<file path="src/rtl/i2c_vector_sequencer.sv">
// Turns START/WRITE/READ/STOP commands into per-cycle tester vectors: an SCL
// waveform code and an SDA waveform code, each phase held for PHASE_CYCLES cycles.
module i2c_vector_sequencer #(
    parameter int WFT_ID       = 0,
    parameter int PHASE_CYCLES = 1
) (
    input  logic        tester_sync,
    input  logic        reset,
    input  logic        cmd_valid,
    output logic        cmd_ready,
    input  logic [1:0]  cmd_op,
    input  logic [7:0]  cmd_data,
    input  logic        cmd_ack,
    output logic [0:3]  wft,
    output logic [0:15] wfc,
    output logic        busy,
    output logic        done,
    output logic [2:0]  state_dbg
);

    // Handshake: a command transfers on a rising edge where cmd_valid && cmd_ready;
    // cmd_op/cmd_data/cmd_ack are sampled only then, and the producer may hold
    // cmd_valid high across back-to-back commands.

    typedef enum logic [2:0] {
        S_IDLE  = 3'd0,
        S_START = 3'd1,
        S_BITS  = 3'd2,
        S_ACK   = 3'd3,
        S_STOP  = 3'd4
    } state_t;

    localparam logic [1:0] OP_START = 2'd0;
    localparam logic [1:0] OP_READ  = 2'd2;
    localparam logic [1:0] OP_STOP  = 2'd3;
    localparam logic [7:0] SUB_LAST = 8'(PHASE_CYCLES - 1);

    localparam logic [7:0] SCL_LO  = 8'd1;
    localparam logic [7:0] SCL_HI  = 8'd2;
    localparam logic [7:0] SDA_LO  = 8'd1;
    localparam logic [7:0] SDA_HI  = 8'd2;
    localparam logic [7:0] SDA_CL  = 8'd3;
    localparam logic [7:0] SDA_CH  = 8'd4;
    localparam logic [7:0] SDA_REL = 8'd5;

    state_t      state, state_n;
    logic [1:0]  phase, phase_n;
    logic [2:0]  bit_idx, bit_idx_n;
    logic [7:0]  sub, sub_n;
    logic [1:0]  op_q, op_n;
    logic [7:0]  data_q, data_n;
    logic        ack_q, ack_n;

    logic        phase_end;
    logic        cmd_end;
    logic        accept;
    logic        emitting;
    logic        cur_bit;
    logic [7:0]  scl;
    logic [7:0]  sda;

    always_ff @(posedge tester_sync) begin
        if (reset) begin
            state   <= S_IDLE;
            phase   <= 2'd0;
            bit_idx <= 3'd0;
            sub     <= 8'd0;
            op_q    <= 2'd0;
            data_q  <= 8'd0;
            ack_q   <= 1'b0;
        end else begin
            state   <= state_n;
            phase   <= phase_n;
            bit_idx <= bit_idx_n;
            sub     <= sub_n;
            op_q    <= op_n;
            data_q  <= data_n;
            ack_q   <= ack_n;
        end
    end

    always_comb begin
        state_n   = state;
        phase_n   = phase;
        bit_idx_n = bit_idx;
        sub_n     = sub;
        op_n      = op_q;
        data_n    = data_q;
        ack_n     = ack_q;

        phase_end = (sub == SUB_LAST);
        cmd_end   = phase_end && (phase == 2'd3) &&
                    (state == S_START || state == S_STOP || state == S_ACK);
        // Ready on the final cycle lets the next command start with no gap.
        cmd_ready = !reset && (state == S_IDLE || cmd_end);
        accept    = cmd_valid && cmd_ready;

        if (accept) begin
            op_n      = cmd_op;
            data_n    = cmd_data;
            ack_n     = cmd_ack;
            phase_n   = 2'd0;
            sub_n     = 8'd0;
            bit_idx_n = 3'd7;
            case (cmd_op)
                OP_START: state_n = S_START;
                OP_STOP:  state_n = S_STOP;
                default:  state_n = S_BITS;
            endcase
        end else if (state != S_IDLE) begin
            if (phase_end) begin
                sub_n   = 8'd0;
                phase_n = phase + 2'd1;
                if (phase == 2'd3) begin
                    if (state == S_BITS) begin
                        if (bit_idx == 3'd0) state_n = S_ACK;
                        else                 bit_idx_n = bit_idx - 3'd1;
                    end else begin
                        state_n = S_IDLE;
                    end
                end
            end else begin
                sub_n = sub + 8'd1;
            end
        end
    end

    always_comb begin
        scl     = 8'd0;
        sda     = 8'd0;
        cur_bit = data_q[bit_idx];
        case (state)
            S_START: begin
                scl = (phase == 2'd3) ? SCL_LO : SCL_HI;
                sda = phase[1] ? SDA_LO : SDA_HI;
            end
            S_STOP: begin
                scl = (phase == 2'd0) ? SCL_LO : SCL_HI;
                sda = phase[1] ? SDA_HI : SDA_LO;
            end
            S_BITS: begin
                scl = (phase == 2'd1 || phase == 2'd2) ? SCL_HI : SCL_LO;
                if (op_q == OP_READ)
                    sda = (phase == 2'd2) ? (cur_bit ? SDA_CH : SDA_CL) : SDA_REL;
                else
                    sda = cur_bit ? SDA_HI : SDA_LO;
            end
            S_ACK: begin
                scl = (phase == 2'd1 || phase == 2'd2) ? SCL_HI : SCL_LO;
                if (op_q == OP_READ)
                    sda = ack_q ? SDA_HI : SDA_LO;
                else
                    sda = (phase == 2'd2) ? (ack_q ? SDA_CH : SDA_CL) : SDA_REL;
            end
            default: begin
                scl = 8'd0;
                sda = 8'd0;
            end
        endcase

        emitting  = (state != S_IDLE) && !reset;
        wfc       = emitting ? {scl, sda} : 16'd0;
        wft       = emitting ? 4'(WFT_ID) : 4'd0;
        busy      = emitting;
        done      = emitting && cmd_end;
        state_dbg = state;
    end

endmodule
</file>
<file path="config.mk">
export PLATFORM = asap7
export DESIGN_NAME = i2c_vector_sequencer
export DESIGN_NICKNAME = d
export VERILOG_FILES = /design/src/rtl/i2c_vector_sequencer.sv
export SDC_FILE = /design/constraint.sdc
export NUM_CORES = 1
export LEC_CHECK = 0
export BUFFER_PORTS_ARGS = -buffer_cell BUFx4_ASAP7_75t_R
export CAP_MARGIN = 40
export CELL_PAD_IN_SITES_DETAIL_PLACEMENT = 2
export CELL_PAD_IN_SITES_GLOBAL_PLACEMENT = 2
export CORE_ASPECT_RATIO = 1.5
export CORE_MARGIN = 0.5
export CORE_UTILIZATION = 37
export CORNER = TC
export CTS_BUF_LIST = BUFx2_ASAP7_75t_R
export DETAILED_ROUTE_END_ITERATION = 16
export PLACE_DENSITY = 0.89
export REMOVE_ABC_BUFFERS = 1
export SYNTH_ARGS = -nofsm -noshare
export SYNTH_HDL_FRONTEND = slang
export SYNTH_SLANG_ARGS = --single-unit
</file>
<file path="constraint.sdc">
# times in ps, capacitances in fF
create_clock -name tester_sync -period 341 [get_ports tester_sync]
set_input_delay 34.1 -clock tester_sync [delete_from_list [all_inputs] [get_ports tester_sync]]
set_output_delay 34.1 -clock tester_sync [all_outputs]
set_load 0.5 [all_outputs]
</file>
==> flow_metrics.tcl, run 1 <==
set metrics [dict create \
    synth_top_cell_area_share_pct 30.1 \
    drive_gt1_share_pct 50.2 \
    grt_setup_unrepaired "yes" \
    place_area_um2 29.5 \
    crit_path_cell_trace "BUFx6f -> NAND2x1 -> OA211x2 -> OR3x1 -> AND5x1 -> AO211x2 -> BUFx6f" \
    hp-class "input pin to flip-flop" \
    ys_types 38 \
    drc 0 \
    critPathMaxFanout 5 \
    fin_area_um2 31.7 \
    pre_cts_ws_ps 45.6 \
    critPathKind "flip-flop to primary output" \
    p_leak_nw 30.3 \
    core-area_um2 69.8 \
    hold_depth 2 \
    min_period_over_period_pct 97.8 \
    die_x_um 7.87 \
    end_kind "primary output" \
    cp.required_ps 307 \
    clockBufferDepth 2 \
    die_h_um 11.3 \
    cts-root-buf "BUFx2" \
    clock_latency_ps 53 \
    crit_arrival_ps 299 \
    drtIter0Drc 49 \
    worst-path-buf-inv 2 \
    power_frac_clock_pct 18.0 \
    grt-ovfl-total 0 \
    outcome "complete, no violations" \
    hold_viol 0 \
    finalWeightedCongestion 0.499 \
    critPathLaunchType "flip-flop" \
    cp_top_family "simple AND/OR/NAND/NOR gates" \
    portBuffers 24 \
    vias 1845 \
    clock.fmax_mhz 3000 \
    yosysTopAreaCell "DFFHQNx1" \
    grt_pass1_wl_um 835 \
    mostFrequentLayoutCell "DFFHQNx1" \
    start_util_pct 37.5 \
    slowest_delay_ps 72 \
    htreeDepth 1 \
    grt_use_total_pct 7.45 \
    syn-instance-count 206 \
    dp_hpwl_um 397 \
    power_switching_share_pct 31.3 \
    viasPerCell 5.75 \
    antenna_cells 0 \
    cts_made_buffers 3 \
    cpMostUsedCell "BUFx6f" \
    fin_util_pct 45.4 \
    synth-seq-cells 27 \
    areaGrowthSynthToFinish_pct 21.2 \
    p_int_mw 0.150 \
    grt_max_degree 22 \
    syn_area_um2 26.2 \
    dieArea_um2 88.9 \
    cts_tree "done" \
    fin_ws_ps 7.58 \
    synth_area_leaders "DFFHQNx1 (30%), AO22x2 (6.1%), AND3x1 (6.0%)" \
    clk_pin_slew_ps 48 \
    slew_headroom_pct 75.7 \
    synth_seq_area_share_pct 30.1 \
    cts_sinks 27 \
    power_switching_mw 0.0682 \
    maxCapViolCount 0 \
    finalSetupTns_ps 0 \
    yosysWarnings 1 \
    crit_cells 7 \
    max_slew.worst_pin.slew_ps 77.8 \
    fin_crit_ps 333 \
    rows 38 \
    final_nets 260 \
    ant_nets 0 \
    combPwrFrac_pct 32.3 \
    firstDrtPassIters 2 \
    skew_ps 5.69 \
    grt_pass1_vias 1966 \
    setup_viol 0 \
    pwr-share-seq_pct 49.7 \
    r2r_cells 6 \
    peakVddDrop_v 0.00154 \
    routed_wirelength_um 523 \
    final_cell_mix "DFFHQNx1 (23), BUFx4 (22), AND3x1 (17)" \
    pin_count 40 \
    avgSynthCellArea_um2 0.127 \
    p_per_area_nw_per_um2 6870 \
    slew_viol_final 0 \
    wl_per_cell_um 1.63 \
    crit_slowest_cell "DFFHQNx2" \
]
-- sequential cells by signal, summed over array words and instances (netlist names) --
signal     cells
ack_q          1
data_q         8
phase          2
sub            8
bit_idx        3
state_dbg      3
op_q           2
-- layout make-up --
cell class	count	area [µm²]
clock buffers	3	0.219
multi-input cells	133	15.1
repair buffers	48	4.67
flip-flops and latches	27	7.93
inverters	18	0.831
clock inverters	1	0.0583
fillers	472	38.1
well taps	76	2.22
tie cells	15	0.656
-- path summary, 6_finish.rpt --
check                                          startpoint                     end  slack, ps
worst max-delay path              bit_idx[1]$_SDFFE_PP0P_                 wfc[14]          8
worst min-delay path                            cmd_op[1]    op_q[1]$_SDFFE_PP0P_          6
worst max register to register  state_dbg[1]$_SDFFE_PP0P_   phase[0]$_SDFFE_PP0P_         41
worst min register to register     data_q[6]$_SDFFE_PP0P_  data_q[6]$_SDFFE_PP0P_         62
-- cell usage after synthesis, drive strengths merged --
cell type	instances
BUF	27
DFFHQN	27
AND3	19
INV	18
NAND2	15
AO22	13
OA21	11
AND2	10
OA211	10
OR3	8
AO21	7
NOR2	6
AND4	4
NOR3	4
OAI21	4
AND5	3
OR2	3
XNOR2	3
XOR2	3
NAND3	2
OA31	2
OR4	2
AO211	1
AOI21	1
OAI22	1
OR5	1
TIELO	1
-- through the flow --
stage	power (mW)	hold slack [ps]	instances
floorplan	0.156	40.6	193
global placement	0.174	63.1	299
detailed placement	0.175	63.8	299
CTS	0.215	4.50	315
global route	0.226	3.61	321
finish	0.218	6.06	321
-- power groups by stage --
stage          logic, mW  registers (mW)  clock network, mW
2_1_floorplan     0.0421           0.114                  0
3_3_place_gp      0.0606           0.113                  0
3_5_place_dp      0.0616           0.113                  0
4_1_cts           0.0659           0.108             0.0403
5_1_grt           0.0745           0.109             0.0422
6_report          0.0704           0.108             0.0392
-- logic make-up after synthesis --
logic type             synth area share (%)
buffers and inverters                  12.8
other                                 0.167
AND/OR/NAND/NOR                        29.7
flip-flops                             30.1
AO/OA/AOI/OAI                          23.6
XOR/XNOR                               3.67
-- routing by layer --
metal  vias up  wire length, µm  track usage, %
M1         767                -               -
M2        1005              195            14.1
M3          52              293            18.1
M4          21               18           0.881
M5           0               15            2.41
M6           0                0               0
M7           -                0               0
-- worst register-to-register path: stages, from the launching register on --
cell	delay [ps]
DFFHQNx2	83
BUFx3	29
NAND2x1	17
NOR2x1	23
OA211x2	51
NOR3x2	46
AND3x1	40
-- repair_timing --
| item | 4_1_cts | 5_1_grt |
|---|---|---|
| setup endpoints to repair | 3 | 3 |
| hold buffers | 9 | 0 |
| gates resized for setup | 5 | 7 |
| pin swaps | 0 | 14 |
| endpoints found under the hold margin | 9 | 0 |
| setup buffers | 3 | 6 |
(Power assumes the default switching activity.)
==> inputs of run 2 (changes only) <==
BUFFER_PORTS_ARGS = default   (was -buffer_cell BUFx4_ASAP7_75t_R)
CORE_ASPECT_RATIO = default   (was 1.5)
CORE_UTILIZATION = 41   (was 37)
DONT_BUFFER_PORTS = 1   (was default)
PLACE_DENSITY = 0.88   (was 0.89)
==> flow_metrics.tcl, run 2 (synthesized netlist as in run 1, its figures left out) <==
set metrics [dict create \
    end_kind "primary output" \
    critPathMaxFanout 7 \
    p_per_area_nw_per_um2 7280 \
    hp-class "input pin to flip-flop" \
    slew_viol_final 0 \
    r2r_cells 5 \
    dieArea_um2 80.8 \
    slew_headroom_pct 74.1 \
    firstDrtPassIters 2 \
    gr-usage-m4_pct 1.10 \
    crit_arrival_ps 298 \
    clock.fmax_mhz 3010 \
    viasPerCell 6.42 \
    r2r_setup_slack_ps 9 \
    fin_crit_ps 332 \
    critPathKind "flip-flop to primary output" \
    die_x_um 8.99 \
    hp-start "reset" \
    critPathLaunchType "flip-flop" \
    gr-usage-m3_pct 17.2 \
    ant_nets 0 \
    areaGrowthSynthToFinish_pct 8.85 \
    use_m2_pct 18.1 \
    p_total_mw 0.207 \
    hold_viol 0 \
    clock_latency_ps 51 \
    dp_hpwl_um 371 \
    die_h_um 8.99 \
    cts_sinks 27 \
    drc 0 \
    final.fill_count 416 \
    skew_ps 4.69 \
    finalHoldWorstSlack_ps 3.30 \
    final_nets 240 \
    clk_pin_slew_ps 45 \
    place_area_um2 26.2 \
    fin_ws_ps 9.18 \
    maxCapViolCount 0 \
    vias 1817 \
    final_cell_mix "BUFx2 (29), DFFHQNx1 (24), AND3x1 (18)" \
    multi_input_area_um2 15.0 \
    grt_pass1_vias 1761 \
    cts-root-buf "BUFx2" \
    min_period_over_period_pct 97.3 \
    grt.busiest_layer "M2" \
    grt_use_total_pct 8.14 \
    cts_tree "done" \
    holdPathEnd "state_dbg[2]$_SDFFE_PP0P_" \
    clockBufferDepth 2 \
    core-area_um2 62.2 \
    grt_setup_unrepaired "yes" \
    pin_count 40 \
    fin_area_um2 28.5 \
    top_regs "data_q x8, sub x8" \
    pre_cts_ws_ps 31.7 \
    p_leak_nw 25.2 \
    cp.required_ps 307 \
    grt-ovfl-total 0 \
    peakVddDrop_v 0.00156 \
    outcome "complete, no violations" \
    hold_depth 3 \
    wl_per_cell_um 1.86 \
    rows 29 \
    htreeDepth 1 \
    regToRegStartpoint "state_dbg[2]$_SDFFE_PP0P_" \
    r2r_end "data_q[4]$_SDFFE_PP0P_" \
    finalSetupTns_ps 0 \
    grt_pass1_wl_um 813 \
    start_util_pct 42.1 \
    grt_max_degree 22 \
    routed_wirelength_um 527 \
    cts_made_buffers 3 \
    portBuffers 0 \
    drtIter0Drc 10 \
    antenna_cells 0 \
    mostFrequentLayoutCell "BUFx2" \
    drive_gt1_share_pct 44.0 \
    seq_area_um2 7.92 \
    finalWeightedCongestion 0.562 \
    max_slew.worst_pin.slew_ps 83.0 \
    setup_viol 0 \
]
-- run 2: changes by cell type in the layout (fill, tap and decap cells not counted), sizes merged --
cell / previous run / this run
BUF: 51 / 32
INV: 19 / 18
-- run 2: repair_timing --
item                       4_1_cts  5_1_grt
hold endpoints to repair        17        2
hold buffers                    23        2
setup endpoints to repair        1        1
setup buffers                    0        0
resized for setup                1        3
-- run 2: layout make-up --
class                           count  area share (%)
Sequential cell                    27            27.8
Multi-Input combinational cell    133            52.8
Timing Repair Buffer               28            7.31
Inverter                           18            2.86
Tap cell                           58            5.93
Tie cell                           15            2.30
Clock buffer                        4            1.02
-- run 2: power breakdown --
part           internal [mW]  switching [mW]  total [mW]
sequential             0.102         0.00763       0.110
clock                 0.0120          0.0276      0.0396
combinational         0.0284          0.0297      0.0581
-- run 2: how the worst max path moves through the flow --
stage	start	depth (start not counted)	slack, ps	to
final	state_dbg[0]$_SDFFE_PP0P_	5	9	wfc[14]
after global routing	state_dbg[0]$_SDFFE_PP0P_	5	-2	wfc[14]
after CTS	state_dbg[0]$_SDFFE_PP0P_	5	3	wfc[14]
after detailed placement	state_dbg[0]$_SDFFE_PP0P_	4	32	data_q[3]$_SDFFE_PP0P_
after global placement	state_dbg[0]$_SDFFE_PP0P_	4	38	data_q[6]$_SDFFE_PP0P_
after floorplan	state_dbg[1]$_SDFFE_PP0P_	5	42	sub[7]$_SDFFE_PP0P_
-- run 2: critical path: stages, from the launching register on --
cell	delay, ps
DFFHQNx2	86
NAND2x1	40
NOR2x1	30
AND5x1	45
OA21x2	23
AO211x2	22
-- run 2: per-stage QoR --
| stage | instances | utilization, % |
|---|---|---|
| 3_3_place_gp | 254 | 42.2 |
| 3_5_place_dp | 254 | 42.2 |
| 6_report | 283 | 45.9 |
| 2_1_floorplan | 193 | - |
| 5_1_grt | 283 | 45.9 |
| 4_1_cts | 281 | 45.4 |
-- run 2: per-layer routing --
metal,vias to the layer above,routed length [µm]
M1,726,-
M2,997,214
M3,77,264
M4,17,32
M5,0,16
M6,0,0
M7,-,0
